## src/rtl/fp_stim_pkg.sv

```systemverilog
// fp_stim_pkg
// Shared definitions for the floating-point stimulus sequencer:
//   - fp_class_t   : operand class codes (12 classes, 12-15 fold to +zero)
//   - stim_mode_t  : run modes (random, class sweep, single class pair)
//   - seq_state_t  : sequencer FSM states
//   - LFSR_POLY    : Galois feedback mask for x^64+x^63+x^61+x^60+1
//   - NUM_CLASSES  : number of legal class codes
//   - lfsr_step()  : one Galois LFSR step
//   - cls_clamp()  : folds out-of-range class codes to 0
package fp_stim_pkg;

   typedef enum logic [3:0] {
      CLS_PZERO = 4'd0,
      CLS_NZERO = 4'd1,
      CLS_PINF  = 4'd2,
      CLS_NINF  = 4'd3,
      CLS_PSNAN = 4'd4,
      CLS_NSNAN = 4'd5,
      CLS_PQNAN = 4'd6,
      CLS_NQNAN = 4'd7,
      CLS_PNORM = 4'd8,
      CLS_NNORM = 4'd9,
      CLS_PDEN  = 4'd10,
      CLS_NDEN  = 4'd11
   } fp_class_t;

   typedef enum logic [1:0] {
      MODE_RANDOM = 2'b00,
      MODE_SWEEP  = 2'b01,
      MODE_SINGLE = 2'b10
   } stim_mode_t;

   typedef enum logic [1:0] {
      ST_IDLE = 2'd0,
      ST_GEN  = 2'd1,
      ST_DONE = 2'd2
   } seq_state_t;

   // Right-shifting Galois form: taps 64,63,61,60 land on bits 63,62,60,59.
   localparam logic [63:0] LFSR_POLY   = 64'hD800_0000_0000_0000;
   localparam logic [3:0]  NUM_CLASSES = 4'd12;

   function automatic logic [63:0] lfsr_step(input logic [63:0] s);
      return s[0] ? ((s >> 1) ^ LFSR_POLY) : (s >> 1);
   endfunction

   function automatic logic [3:0] cls_clamp(input logic [3:0] c);
      return (c >= NUM_CLASSES) ? 4'd0 : c;
   endfunction

endpackage

```

## src/rtl/fp_stim_seq_enc.sv

```systemverilog
// fp_class_encoder
// Combinational builder of one IEEE-style operand of a requested class.
//   cls : class code (12-15 treated as +zero)
//   r   : random word; exponent taken from r[MAN_W +: EXP_W], mantissa
//         from r[MAN_W-1:0]
//   op  : {sign, exponent, mantissa}, W = 1+EXP_W+MAN_W bits
module fp_class_encoder
   import fp_stim_pkg::*;
#(
   parameter int EXP_W = 8,
   parameter int MAN_W = 23
) (
   input  logic [3:0]             cls,
   input  logic [EXP_W+MAN_W-1:0] r,
   output logic [EXP_W+MAN_W:0]   op
);

   logic [3:0]       c;
   logic [EXP_W-1:0] exp_r;
   logic [EXP_W-1:0] e;
   logic [MAN_W-1:0] man_r;
   logic [MAN_W-1:0] m;
   logic [MAN_W-2:0] payload;

   always_comb begin
      c     = cls_clamp(cls);
      exp_r = r[MAN_W +: EXP_W];
      man_r = r[MAN_W-1:0];
      // NaN payload below the quiet bit must be nonzero, or sNaN would read as inf.
      payload = man_r[MAN_W-2:0];
      if (payload == '0) payload[0] = 1'b1;
      e = '0;
      m = '0;
      case (c)
         CLS_PINF, CLS_NINF: e = '1;
         CLS_PSNAN, CLS_NSNAN: begin
            e = '1;
            m = {1'b0, payload};
         end
         CLS_PQNAN, CLS_NQNAN: begin
            e = '1;
            m = {1'b1, payload};
         end
         CLS_PNORM, CLS_NNORM: begin
            // Keep the exponent strictly inside the normal range.
            e = exp_r;
            if (e == '0)      e    = EXP_W'(1);
            else if (e == '1) e[0] = 1'b0;
            m = man_r;
            if (m == '0) m[0] = 1'b1;
         end
         CLS_PDEN, CLS_NDEN: begin
            m = man_r;
            if (m == '0) m[0] = 1'b1;
         end
         default: ;
      endcase
      // Odd class codes are the negative variants.
      op = {c[0], e, m};
   end

endmodule

```

## src/rtl/fp_stim_seq.sv

```systemverilog
// fp_stim_seq
// Floating-point operand-pair stimulus sequencer with valid/ready output.
//   clk, rst            : clock, asynchronous active-high reset
//   start, mode         : begin a run in IDLE (random / sweep / single)
//   cls_a_sel, cls_b_sel: class pair for single mode
//   num_vec             : pair count for random mode
//   out_ready           : consumer accepts the presented pair
//   out_valid, a, b     : presented operand pair
//   cls_a, cls_b        : class codes of a and b (0 in random mode)
//   busy, done          : not-idle flag, one-cycle end-of-run pulse
//   vec_count           : saturating count of accepted pairs
module fp_stim_seq
   import fp_stim_pkg::*;
#(
   parameter int          EXP_W = 8,
   parameter int          MAN_W = 23,
   parameter logic [63:0] SEED  = 64'h1,
   parameter int          CNT_W = 16
) (
   input  logic                   clk,
   input  logic                   rst,
   input  logic                   start,
   input  logic [1:0]             mode,
   input  logic [3:0]             cls_a_sel,
   input  logic [3:0]             cls_b_sel,
   input  logic [CNT_W-1:0]       num_vec,
   input  logic                   out_ready,
   output logic                   out_valid,
   output logic [EXP_W+MAN_W:0]   a,
   output logic [EXP_W+MAN_W:0]   b,
   output logic [3:0]             cls_a,
   output logic [3:0]             cls_b,
   output logic                   busy,
   output logic                   done,
   output logic [CNT_W-1:0]       vec_count
);

   localparam int          W        = 1 + EXP_W + MAN_W;
   localparam logic [63:0] SEED_EFF = (SEED == 64'd0) ? 64'd1 : SEED;
   localparam logic [3:0]  LAST_CLS = NUM_CLASSES - 4'd1;

   seq_state_t       state_q, state_d;
   logic [63:0]      lfsr_q, lfsr_d;
   logic [1:0]       mode_q, mode_d;
   logic [CNT_W-1:0] rem_q, rem_d;
   logic [CNT_W-1:0] vec_q, vec_d;
   logic             out_valid_q, out_valid_d;
   logic [W-1:0]     a_q, a_d, b_q, b_d;
   logic [3:0]       cls_a_q, cls_a_d, cls_b_q, cls_b_d;

   logic [63:0] r1, r2;
   logic [1:0]  cur_mode;
   logic [3:0]  sel_ca, sel_cb;
   logic        xfer, last_pair;
   logic [W-1:0] enc_a, enc_b;

   // Operand a consumes the first LFSR step, operand b the second.
   assign r1 = lfsr_step(lfsr_q);
   assign r2 = lfsr_step(r1);

   fp_class_encoder #(.EXP_W(EXP_W), .MAN_W(MAN_W)) u_enc_a (
      .cls (sel_ca),
      .r   (r1[W-2:0]),
      .op  (enc_a)
   );

   fp_class_encoder #(.EXP_W(EXP_W), .MAN_W(MAN_W)) u_enc_b (
      .cls (sel_cb),
      .r   (r2[W-2:0]),
      .op  (enc_b)
   );

   // Class pair of the next pair to load; kept apart from the state update
   // so the encoders sit between two independent combinational blocks.
   always_comb begin
      xfer     = out_valid_q && out_ready;
      cur_mode = (state_q == ST_IDLE) ? mode : mode_q;
      sel_ca   = '0;
      sel_cb   = '0;
      if (state_q == ST_IDLE) begin
         if (cur_mode == MODE_SINGLE) begin
            sel_ca = cls_clamp(cls_a_sel);
            sel_cb = cls_clamp(cls_b_sel);
         end
      end else if (cur_mode == MODE_SWEEP) begin
         if (cls_b_q == LAST_CLS) begin
            sel_ca = cls_a_q + 4'd1;
         end else begin
            sel_ca = cls_a_q;
            sel_cb = cls_b_q + 4'd1;
         end
      end
      case (mode_q)
         MODE_SWEEP:  last_pair = (cls_a_q == LAST_CLS) && (cls_b_q == LAST_CLS);
         MODE_SINGLE: last_pair = 1'b1;
         default:     last_pair = (rem_q == CNT_W'(1));
      endcase
   end

   always_comb begin
      logic load;
      load        = 1'b0;
      state_d     = state_q;
      lfsr_d      = lfsr_q;
      mode_d      = mode_q;
      rem_d       = rem_q;
      vec_d       = vec_q;
      out_valid_d = out_valid_q;
      a_d         = a_q;
      b_d         = b_q;
      cls_a_d     = cls_a_q;
      cls_b_d     = cls_b_q;
      case (state_q)
         ST_IDLE: begin
            if (start) begin
               mode_d = mode;
               rem_d  = num_vec;
               vec_d  = '0;
               if (mode != MODE_SWEEP && mode != MODE_SINGLE && num_vec == '0) begin
                  state_d = ST_DONE;
               end else begin
                  state_d = ST_GEN;
                  load    = 1'b1;
               end
            end
         end
         ST_GEN: begin
            if (xfer) begin
               if (vec_q != '1) vec_d = vec_q + CNT_W'(1);
               if (last_pair) begin
                  state_d     = ST_DONE;
                  out_valid_d = 1'b0;
               end else begin
                  rem_d = rem_q - CNT_W'(1);
                  load  = 1'b1;
               end
            end
         end
         ST_DONE: state_d = ST_IDLE;
         default: state_d = ST_IDLE;
      endcase
      if (load) begin
         lfsr_d      = r2;
         out_valid_d = 1'b1;
         cls_a_d     = sel_ca;
         cls_b_d     = sel_cb;
         if (cur_mode == MODE_SWEEP || cur_mode == MODE_SINGLE) begin
            a_d = enc_a;
            b_d = enc_b;
         end else begin
            a_d = r1[W-1:0];
            b_d = r2[W-1:0];
         end
      end
   end

   always_ff @(posedge clk or posedge rst) begin
      if (rst) begin
         state_q     <= ST_IDLE;
         lfsr_q      <= SEED_EFF;
         mode_q      <= '0;
         rem_q       <= '0;
         vec_q       <= '0;
         out_valid_q <= 1'b0;
         a_q         <= '0;
         b_q         <= '0;
         cls_a_q     <= '0;
         cls_b_q     <= '0;
      end else begin
         state_q     <= state_d;
         lfsr_q      <= lfsr_d;
         mode_q      <= mode_d;
         rem_q       <= rem_d;
         vec_q       <= vec_d;
         out_valid_q <= out_valid_d;
         a_q         <= a_d;
         b_q         <= b_d;
         cls_a_q     <= cls_a_d;
         cls_b_q     <= cls_b_d;
      end
   end

   assign out_valid = out_valid_q;
   assign a         = a_q;
   assign b         = b_q;
   assign cls_a     = cls_a_q;
   assign cls_b     = cls_b_q;
   assign busy      = (state_q != ST_IDLE);
   assign done      = (state_q == ST_DONE);
   assign vec_count = vec_q;

endmodule

```

## config.mk

```make
export PLATFORM = ihp-sg13g2
export DESIGN_NAME = fp_stim_seq
export DESIGN_NICKNAME = d
export VERILOG_FILES = /design/src/rtl/fp_stim_pkg.sv /design/src/rtl/fp_stim_seq_enc.sv /design/src/rtl/fp_stim_seq.sv
export SDC_FILE = /design/constraint.sdc
export NUM_CORES = 1
export LEC_CHECK = 0
export BUFFER_PORTS_ARGS = -buffer_cell sg13g2_buf_2
export CORE_UTILIZATION = 50
export DETAILED_ROUTE_END_ITERATION = 10
export GPL_TIMING_DRIVEN = 0
export PLACE_DENSITY = 0.69
export SLEW_MARGIN = 10
export SYNTH_ARGS = -nofsm -noshare
export SYNTH_HDL_FRONTEND = slang
export SYNTH_SLANG_ARGS = --single-unit
export TNS_END_PERCENT = 10
```

## constraint.sdc

```tcl
create_clock -name clk -period 4.2 [get_ports clk]
set_input_delay 0.63 -clock clk [delete_from_list [all_inputs] [get_ports clk]]
set_output_delay 0.63 -clock clk [all_outputs]
set_load 0.01 [all_outputs]
```

==> summary.md, run 1 <==
| Metric | Value |
|---|---|
| Clk slew on worst S/H paths | 0.03 ns |
| Gr usage total | 0.09911 |
| Distinct cells, synth | 36 |
| Final GP Congestion | 0.5161 |
| Root Driver | buf_8 |
| Setup Buffers After CTS | 0 |
| Diode count | 0 |
| Switching part of the total power | 0.1475 |
| Die width | 208.2 µm |
| First-pass GRT wire length | 49130 µm |
| Final Setup Violations | 0 |
| Sequential area share after synthesis | 0.5649 |
| Vias in the first global route | 7147 |
| Layout area overhead | 20.88% |
| Xor and xnor fraction of the mapped netlist area | 0.01161 |
| Final worst slack | 1.960 ns |
| Max FO, Critical Path | 8 |
| Clock sinks | 173 |
| Largest family of logic cells by synthesized area | simple AND/OR/NAND/NOR gates |
| Worst vdd ir | 3.068 mV |
| Detail Placement HPWL | 24760 µm |
| CTS Buf Count | 49 |
| Crit path time final | 2.240 ns |
| Data arrival time of the worst path | 2.48 ns |
| Required time worst endpoint | 4.44 ns |
| Run status | finished, violations left |
| Commonest non-fill, non-tap cells in the layout | dfrbpq_1 (173), buf_2 (136), o21ai_1 (133) |
| Max-fanout violation count | 1 |
| Pre-CTS setup slack | 1.758 ns |
| Mux cell area share after synthesis | 0.04959 |
| Compound-Gate Fraction of Synth Area | 0.1436 |
| Combinational power share | 0.012 |
| I/O Buffers | 119 |
| PwrDens | 215.4 mW/mm² |
| Initial antenna violation count | 0 |
| Crit start category | flop |
| Post-synthesis simple-gate area fraction | 0.1686 |
| Unrepaired setup endpoints after global routing | false |
| Setup crit end kind | flop |
| Worst skew pair latency | 0.38 ns |
| Share of total power in sequential cells | 0.557 |
| Post-Route Utilization | 0.6170 |
| Slew HR | 0.8456 |
| Max Cap Violations | 0 |
| Worst-margin pin slew | 0.3872 ns |
| Synthesized area | 0.01500 mm² |
| Hold Vio Cnt, Final | 0 |
| Largest net degree at the start of global routing | 17 |
| Row cnt | 45 |
| Core area | 0.02939 mm² |
| Synth Area per Inst | 17.65 µm² |
| Most common cell after layout, fill and taps aside | dfrbpq_1 |
| Predominant post-synthesis flop cell | dfrbpq_1 |
| Min-Delay Path Class | reg2reg |
| Nets | 1116 |
| Routed WL | 32450 µm |
| Final worst-path cycle share | 0.5334 |
| Fmax | 446.4 MHz |
| #FFs+latches synth | 173 |
| Final Max Tran Viols | 0 |
| Mapped Nets | 880 |
| Share of cells above drive strength 1 | 0.1978 |
| Drt wl/cell | 29.58 µm |
| Final setup TNS | 0 ns |
| Synthesis Warnings | 1 |
| Maximum root-to-sink buffer count | 3 |
| Die Area | 0.04336 mm² |
| H-tree levels | 5 |
| Count of boundary I/O pins | 121 |
| Leak | 829.8 nW |
| Vias per cell | 6.314 |
| Die Y | 208.2 µm |
| Final Skew | 0.01054 ns |
| P_int | 3.330 mW |
| Cts hold-fix bufs | 0 |
| CTS tree | done |
| Initial core utilization | 0.5104 |
| Syn Inst Count | 850 |
| DRC | 0 |
| DRT antenna net count | 0 |
| Sw power | 576.1 µW |
| Cts repair resizes | 0 |
| Clock network power share | 0.431 |
| Failing checks | max-fanout violations |
| DR pass1 iterations | 4 |
| DR vias | 6926 |
| Tapcells | 0 |
| Grt ovf | 0 |
| Initial DRC Count | 427 |
| Critical path class | reg2reg |
-- critical path, stage by stage, from the launching register on --
cell      delay, ns
dfrbpq_1       0.22
nor4_2         0.23
and2_1         0.16
nand4_1        0.17
and2_1         0.12
buf_4          0.10
a21oi_2        0.07
buf_2          0.15
buf_8          0.11
buf_1          0.22
buf_4          0.18
buf_1          0.22
a22oi_1        0.14
-- per-stage QoR --
step / area, µm² / hold WS, ns / total power, mW / cells
after global routing: 18140 / 0.2982 / 3.993 / 1097
after floorplan: 15000 / 0.2623 / 2.232 / 850
after global placement: 16080 / 0.2723 / 2.258 / 969
after detailed placement: 16560 / 0.2754 / 2.242 / 1035
after CTS: 18140 / 0.2678 / 3.914 / 1097
final: 18140 / 0.2800 / 3.907 / 1097
-- Yosys cell counts, drive strengths merged, types with 5 or more instances --
cell type | instances | area, µm²
inv | 48 | 266.7
dfrbpq | 173 | 8475
a221oi | 5 | 72.58
a21o | 13 | 165.1
xor2 | 5 | 72.58
nor4 | 10 | 130.6
nor2b | 7 | 67.13
nand2 | 114 | 834.6
nand3b | 5 | 63.50
a21oi | 49 | 450.0
o21ai | 133 | 1207
nand3 | 35 | 317.5
a22oi | 24 | 260.4
and2 | 18 | 163.3
nand4 | 9 | 97.98
mux2 | 41 | 743.9
nor3 | 22 | 206.8
buf | 59 | 658.6
nor2 | 47 | 355.6
xnor2 | 7 | 101.6
nand2b | 11 | 99.79
-- path summary, 6_finish.rpt --
path / from / endpoint / slack (ns) / cells after the start
worst max-delay path: rem_q[10] / a[25] / 1.96 / 12
worst max register to register: rem_q[10] / a[25] / 1.96 / 12
worst min register to register: lfsr_q[34] / lfsr_q[32] / 0.28 / 2
min in group asynchronous: rst / rem_q[7] / 0.89 / 4
worst min-delay path: lfsr_q[34] / lfsr_q[32] / 0.28 / 2
max in group asynchronous: rst / rem_q[2] / 2.71 / 6
-- registers in the layout, indices dropped and copies added (netlist names) --
| name | cells |
|---|---|
| out_valid | 1 |
| lfsr_q | 64 |
| state_q | 2 |
| b | 32 |
| vec_count | 16 |
| a | 32 |
| mode_q | 2 |
| cls_a | 4 |
| cls_b | 4 |
| rem_q | 16 |
-- power by group through the flow --
stage	Combinational [mW]	Clock (mW)	Sequential [mW]
floorplan	0.0191	0	2.21
global placement	0.0377	0	2.22
detailed placement	0.0452	0	2.20
CTS	0.0456	1.69	2.18
global route	0.0495	1.77	2.18
finish	0.0453	1.68	2.18
-- layout make-up --
cell class,instances,area [µm²]
Fill cell,1472,11260
Buffer,59,658.6
Inverter,48,266.7
Sequential cell,173,8475
Clock buffer,49,1504
Timing Repair Buffer,185,1559
Clock inverter,13,70.76
Multi-Input combinational cell,570,5603
-- layer usage --
layer   up-vias  wire length (µm)  track usage
Metal2     3204             16810       0.2379
Metal3      161             14770       0.1647
Metal1     3559                 -            -
Metal4        2               863    0.0009223
Metal5        -                13            0
-- logic make-up after synthesis --
kind of cell / Yosys count
muxes: 41
and+or+nand+nor: 293
buffers and inverters: 107
xor gates and xnor gates: 12
DFF: 173
AOI/OAI and AO/OA: 224
(Power assumes the default switching activity.)
==> run 2, diff against run 1 <==
- clock period: 4.2 -> 2.2 ns (I/O delays scaled with it)
==> run 2 against run 1 <==
  * Die area did not move
  * Largest power group unchanged
  * Critical path type unchanged
  * Total power up 91%
  * Critical endpoint is now lfsr_q[58]
  * Final area barely moved
  * First-iteration DRC count fell by 11%
  * Sequential power grew 91%
  * The run still ends with max-fanout violations unresolved
==> summary.md, run 2 (synthesized netlist as in run 1, its figures left out) <==
| Metric | Value |
|---|---|
| Final GP Congestion | 0.5164 (about the same) |
| Metal2 Wirelength | 16190 µm (-3.7%) |
| Final Skew | 0.007306 ns (-0.003233 ns) |
| Core area | 0.02939 mm² (unchanged) |
| Share of total power in sequential cells | 0.557 (about the same) |
| Max FFs per register | 64 (unchanged) |
| Diode count | 0 (unchanged) |
| Worst vdd ir | 7.620 mV (+150%) |
| Vias in the first global route | 7230 (+1.2%) |
| Final worst-path cycle share | 0.9099 (+0.3765) |
| Critical path class | reg2reg |
| Routed WL | 31970 µm (-1.5%) |
| Share of cells above drive strength 1 | 0.2013 (+0.003463) |
| Maximum root-to-sink buffer count | 3 (unchanged) |
| Gr usage total | 0.09813 (-0.0009741) |
| H-tree levels | 5 (unchanged) |
| Nets | 1117 (+0.090%) |
| Clk slew on worst S/H paths | 0.03 ns (about the same) |
| Crit path time final | 2.002 ns (-0.2384 ns) |
| Count of boundary I/O pins | 121 (unchanged) |
| Crit path buffers/inverters | 6 (unchanged) |
| Data arrival time of the worst path | 2.24 ns (-0.24 ns) |
| Delay-heaviest family, CP | buffers and inverters |
| Required time worst endpoint | 2.44 ns (-2.00 ns) |
| Metal4 wire len | 514 µm (-40%) |
| CTS tree | done |
| Hold Crit Start | mode[1] |
| Initial DRC Count | 378 (-11%) |
| Sw power | 1.100 mW (+91%) |
| Top routing layer in use | Metal5 |
| DR pass1 iterations | 4 (unchanged) |
| Crit path largest cell delay | 0.24 ns (about the same) |
| I/O Buffers | 119 (unchanged) |
| Combinational power share | 0.012 (about the same) |
| Slowest-stage cell, CP | buf_1 |
| Min-Delay Path Class | in2reg |
| P_int | 6.358 mW (+91%) |
| Unrepaired setup endpoints after global routing | false |
| Die width | 208.2 µm (unchanged) |
| Die Y | 208.2 µm (unchanged) |
| Post-route cell area | 0.01815 mm² (about the same) |
| DRC | 0 (unchanged) |
| Slew HR | 0.8474 (+0.001862) |
| Hold Slack | 0.1776 ns (-0.1024 ns) |
| Run status | finished, violations left |
| Detail Placement HPWL | 24410 µm (-1.4%) |
| Root Driver | buf_8 |
| Setup crit end kind | flop |
| PwrDens | 410.9 mW/mm² (+91%) |
| DR vias | 6889 (-0.53%) |
| Drt wl/cell | 29.11 µm (-1.6%) |
| Initial antenna violation count | 0 (unchanged) |
| CTS Buf Count | 49 (unchanged) |
| Biggest register | lfsr_q |
| Worst-case reg-to-reg path depth | 12 (unchanged) |
| Critical R2R Capture | lfsr_q[58] |
| First-pass GRT wire length | 48660 µm (-0.95%) |
| Fin cells | 1098 (+0.091%) |
| Vias per cell | 6.274 (-0.62%) |
| Final Max Tran Viols | 0 (unchanged) |
| RR Startpoint | cls_b[1] |
| R2R setup slack | 0.20 ns (-1.76 ns) |
| Switching part of the total power | 0.1474 (about the same) |
| DR WL Metal3 | 15200 µm (+2.9%) |
| Worst skew pair latency | 0.37 ns (about the same) |
| Crit path from | cls_b[1] |
| CP endpoint | lfsr_q[58] |
| Max Cap Violations | 0 (unchanged) |
| Die Area | 0.04336 mm² (unchanged) |
| Clock sinks | 173 (unchanged) |
| Post-Route Utilization | 0.6175 (about the same) |
| Commonest non-fill, non-tap cells in the layout | dfrbpq_1 (173), buf_2 (139), o21ai_1 (133) |
| Largest net degree at the start of global routing | 17 (unchanged) |
| Layout area overhead | 20.98% (about the same) |
| Final Setup Violations | 0 (unchanged) |
| Most common cell after layout, fill and taps aside | dfrbpq_1 |
| Critical-path cell list | buf_2, and4_1, and2_1, a21oi_1, nand2_1, o21ai_1, buf_2, buf_4, buf_1, buf_1, buf_1, a21oi_1 |
| Cells after DPL | 1036 (+0.097%) |
| Clock network power share | 0.431 (about the same) |
| Crit start category | flop |
| Leak | 830.5 nW (about the same) |
| Cts hold-fix bufs | 0 (unchanged) |
| Most Frequent Cell on Critical Path | buf_1 |
| Max-fanout violation count | 1 (unchanged) |
| Failing checks | max-fanout violations |
| DRT antenna net count | 0 (unchanged) |
| Grt ovf | 0 (unchanged) |
| Initial core utilization | 0.5104 (unchanged) |
| Tapcells | 0 (unchanged) |
| Worst path depth | 12 (unchanged) |
| Setup Buffers After CTS | 0 (unchanged) |
| Hold Vio Cnt, Final | 0 (unchanged) |
| Fmax | 499.5 MHz (+12%) |
| Max FO, Critical Path | 8 (unchanged) |
| Worst-margin pin slew | 0.3825 ns (-0.004671 ns) |
| Row cnt | 45 (unchanged) |
| Placed cell areas | 0.01657 mm² (about the same) |
run 2: worst min path at each step:
stage | to | slack (ns) | cells past startpoint
floorplan | lfsr_q[32] | 0.26 | 2
global route | mode_q[1] | 0.15 | 2
detailed placement | b[15] | 0.28 | 2
finish | mode_q[1] | 0.18 | 2
global placement | a[10] | 0.27 | 2
CTS | mode_q[1] | 0.16 | 2
run 2: final cells by class:
| class | instances | area (µm²) |
|---|---|---|
| Buffer | 59 | 658.6 |
| Clock buffer | 49 | 1504 |
| Clock inverter | 13 | 70.76 |
| Fill cell | 1478 | 11240 |
| Inverter | 48 | 268.5 |
| Multi-Input combinational cell | 570 | 5603 |
| Sequential cell | 173 | 8475 |
| Timing Repair Buffer | 186 | 1571 |
run 2: power by group through the flow:
stage          Clock, mW  Combinational (mW)  Sequential, mW
4_1_cts             3.23              0.0876            4.16
3_3_place_gp           0              0.0720            4.21
3_5_place_dp           0              0.0863            4.19
5_1_grt             3.38              0.0949            4.16
6_report            3.21              0.0872            4.16
2_1_floorplan          0              0.0364            4.20
run 2: what timing repair did:
action,4_1_cts,5_1_grt
resized for setup,1,2
setup endpoints to repair,2,15
pin swaps,0,0
gates cloned,0,0
run 2: through the flow:
stage          TNS, ns  setup WS (ns)  total power [mW]
3_5_place_dp         0        0.01176             4.280
3_3_place_gp    -82.45        -0.5326             4.284
2_1_floorplan        0         0.1660             4.241
6_report             0         0.1982             7.458
5_1_grt              0        0.02087             7.629
4_1_cts              0        0.05528             7.476
run 2: layer usage:
layer | vias to the layer above | global-route usage
Metal5 | - | 0
Metal4 | 5 | 0.0009223
Metal3 | 102 | 0.1692
Metal2 | 3228 | 0.2277
Metal1 | 3554 | -
run 2: worst register-to-register path, stage delays in order, from the launching register on:
cell and delay, ns:
dfrbpq_1 0.18, buf_2 0.11, and4_1 0.13, and2_1 0.13, a21oi_1 0.11, nand2_1 0.11
o21ai_1 0.11, buf_2 0.17, buf_4 0.13, buf_1 0.16, buf_1 0.20, buf_1 0.24
a21oi_1 0.12
==> run 3, diff against run 2 <==
- clock period: 2.2 -> 2.09 ns (I/O delays scaled with it)
==> run 3 against run 2 <==
  * The run still ends with max-fanout violations unresolved
  * Via count is 0.73% higher
  * Fmax is 4.2% higher
  * Setup slack worse by 0.030 ns
  * Largest cell class unchanged
  * Clock skew is 0.0011 ns higher
  * Sequential share of layout area hardly changed
  * Critical path depth is 1 higher
  * Sequential power is 5.3% higher
==> summary.md, run 3 (synthesized netlist as in run 1, its figures left out) <==
| Metric | Value |
|---|---|
| DRT antenna net count | 0 (unchanged) |
| Fmax | 520.4 MHz (+4.2%) |
| Worst-margin pin slew | 0.3613 ns (-0.02120 ns) |
| Row cnt | 45 (unchanged) |
| Total Power | 7.857 mW (+5.3%) |
| Post-Route Utilization | 0.6181 (about the same) |
| Nets | 1117 (unchanged) |
| Root Driver | buf_8 |
| Most common cell after layout, fill and taps aside | dfrbpq_1 |
| Routed WL | 31940 µm (about the same) |
| Min-Delay Path Class | in2reg |
| DR pass1 iterations | 4 (unchanged) |
| Max-fanout violation count | 1 (unchanged) |
| Max FFs per register | 64 (unchanged) |
| Final Max Tran Viols | 0 (unchanged) |
| Maximum root-to-sink buffer count | 3 (unchanged) |
| Data arrival time of the worst path | 2.18 ns (-0.06 ns) |
| Critical path class | reg2reg |
| Clock sinks | 173 (unchanged) |
| Grt ovf | 0 (unchanged) |
| Failing checks | max-fanout violations |
| Hold Slack | 0.1577 ns (-0.01991 ns) |
| Final worst-path cycle share | 0.9194 (+0.009515) |
| Largest net degree at the start of global routing | 17 (unchanged) |
| Layout area overhead | 21.09% (about the same) |
| Initial DRC Count | 356 (-5.8%) |
| Diode count | 0 (unchanged) |
| Share of cells above drive strength 1 | 0.2040 (+0.002732) |
| Worst vdd ir | 8.022 mV (+5.3%) |
| PwrDens | 432.5 mW/mm² (+5.2%) |
| Count of boundary I/O pins | 121 (unchanged) |
| Biggest register | lfsr_q |
| Vias per cell | 6.320 (+0.73%) |
| Final GP Congestion | 0.5164 (unchanged) |
| Unrepaired setup endpoints after global routing | false |
| Drt wl/cell | 29.09 µm (about the same) |
| Setup Buffers After CTS | 0 (unchanged) |
| Metal4 wire len | 547 µm (+6.4%) |
| Final Skew | 0.008357 ns (+0.001051 ns) |
| Metal2 Wirelength | 16200 µm (about the same) |
| Clk slew on worst S/H paths | 0.03 ns (about the same) |
| Slew HR | 0.8559 (+0.008453) |
| Die Y | 208.2 µm (unchanged) |
| Crit path time final | 1.922 ns (-0.08020 ns) |
| Initial core utilization | 0.5104 (unchanged) |
| Required time worst endpoint | 2.34 ns (-0.10 ns) |
| Final Setup Violations | 0 (unchanged) |
| Setup crit end kind | flop |
| Vias in the first global route | 7226 (-0.055%) |
| First-pass GRT wire length | 48650 µm (about the same) |
| H-tree levels | 5 (unchanged) |
| Top routing layer in use | Metal4 |
| Detail Placement HPWL | 24410 µm (unchanged) |
| DR WL Metal3 | 15190 µm (about the same) |
| Initial antenna violation count | 0 (unchanged) |
| Run status | finished, violations left |
| DRC | 0 (unchanged) |
| Max FO, Critical Path | 8 (unchanged) |
| Max Cap Violations | 0 (unchanged) |
| CTS Buf Count | 49 (unchanged) |
| Leak | 830.2 nW (about the same) |
| Final setup TNS | 0 ns (unchanged) |
| DR vias | 6939 (+0.73%) |
| Die Area | 0.04336 mm² (unchanged) |
| CTS tree | done |
| Hold Vio Cnt, Final | 0 (unchanged) |
| Gr usage total | 0.09811 (about the same) |
| Multi-input logic area | 0.005603 mm² (unchanged) |
| Area of all sequential standard cells | 0.008475 mm² (unchanged) |
| Fillers | 1476 (-0.14%) |
| Tapcells | 0 (unchanged) |
| Worst skew pair latency | 0.38 ns (about the same) |
| Die width | 208.2 µm (unchanged) |
| I/O Buffers | 119 (unchanged) |
| Core area | 0.02939 mm² (unchanged) |
| Commonest non-fill, non-tap cells in the layout | dfrbpq_1 (173), buf_2 (140), o21ai_1 (133) |
| Crit start category | flop |
-- run 3: cell count changes in the layout (fill, tap and decap cells not counted) --
cell   previous run  this run
buf_4            14        16
buf_2           139       140
buf_1            86        83
-- run 3: timing repair --
action                                 in CTS  in global routing
hold buffers                                0                  0
resized for setup                           2                  6
setup endpoints to repair                  16                 30
pin swaps                                   0                  1
endpoints found under the hold margin       0                  0
-- run 3: per-stage QoR --
step | setup slack (ns) | cells | cell area (µm²)
6_report | 0.1684 | 1098 | 18170
3_3_place_gp | -0.6261 | 969 | 16080
2_1_floorplan | 0.07247 | 850 | 15010
4_1_cts | 0.04994 | 1098 | 18150
5_1_grt | 0.004937 | 1098 | 18170
3_5_place_dp | -0.09824 | 1036 | 16570
-- run 3: critical path, stage by stage, from the launching register on --
cell	delay [ns]
dfrbpq_1	0.19
buf_4	0.09
buf_1	0.13
nand4_1	0.12
buf_4	0.12
nor4_2	0.20
and2_1	0.13
buf_2	0.10
nand2_2	0.07
o21ai_1	0.11
buf_4	0.14
buf_1	0.16
a21o_1	0.13
a21o_1	0.11
-- run 3: path summary, 6_finish.rpt --
path / startpoint / endpoint / slack, ns / cells past startpoint
max: vec_count[0] / vec_count[4] / 0.17 / 13
min: mode[1] / mode_q[1] / 0.16 / 2
max reg2reg: vec_count[0] / vec_count[4] / 0.17 / 13
min reg2reg: b[15] / b[15] / 0.28 / 2
max in group asynchronous: rst / vec_count[10] / 0.94 / 6
min in group asynchronous: rst / cls_b[3] / 0.47 / 4
-- run 3: layer usage --
layer   up-vias  track usage
Metal2     3259       0.2277
Metal3      128       0.1691
Metal5        -            0
Metal1     3552            -
Metal4        0    0.0009223
-- run 3: layout make-up --
class	count	area share
plain buffers	59	0.03655
clock buffers	49	0.08279
clock inverters	13	0.003895
inverters	48	0.01478
multi-input cells	570	0.3084
flip-flops and latches	173	0.4665
repair buffers	186	0.08709
-- run 3: power by group --
| group | internal, mW | switching [mW] |
|---|---|---|
| clock | 2.29 | 1.10 |
| sequential | 4.38 | 0 |
| combinational | 0.0268 | 0.0651 |
| total | 6.69 | 1.16 |
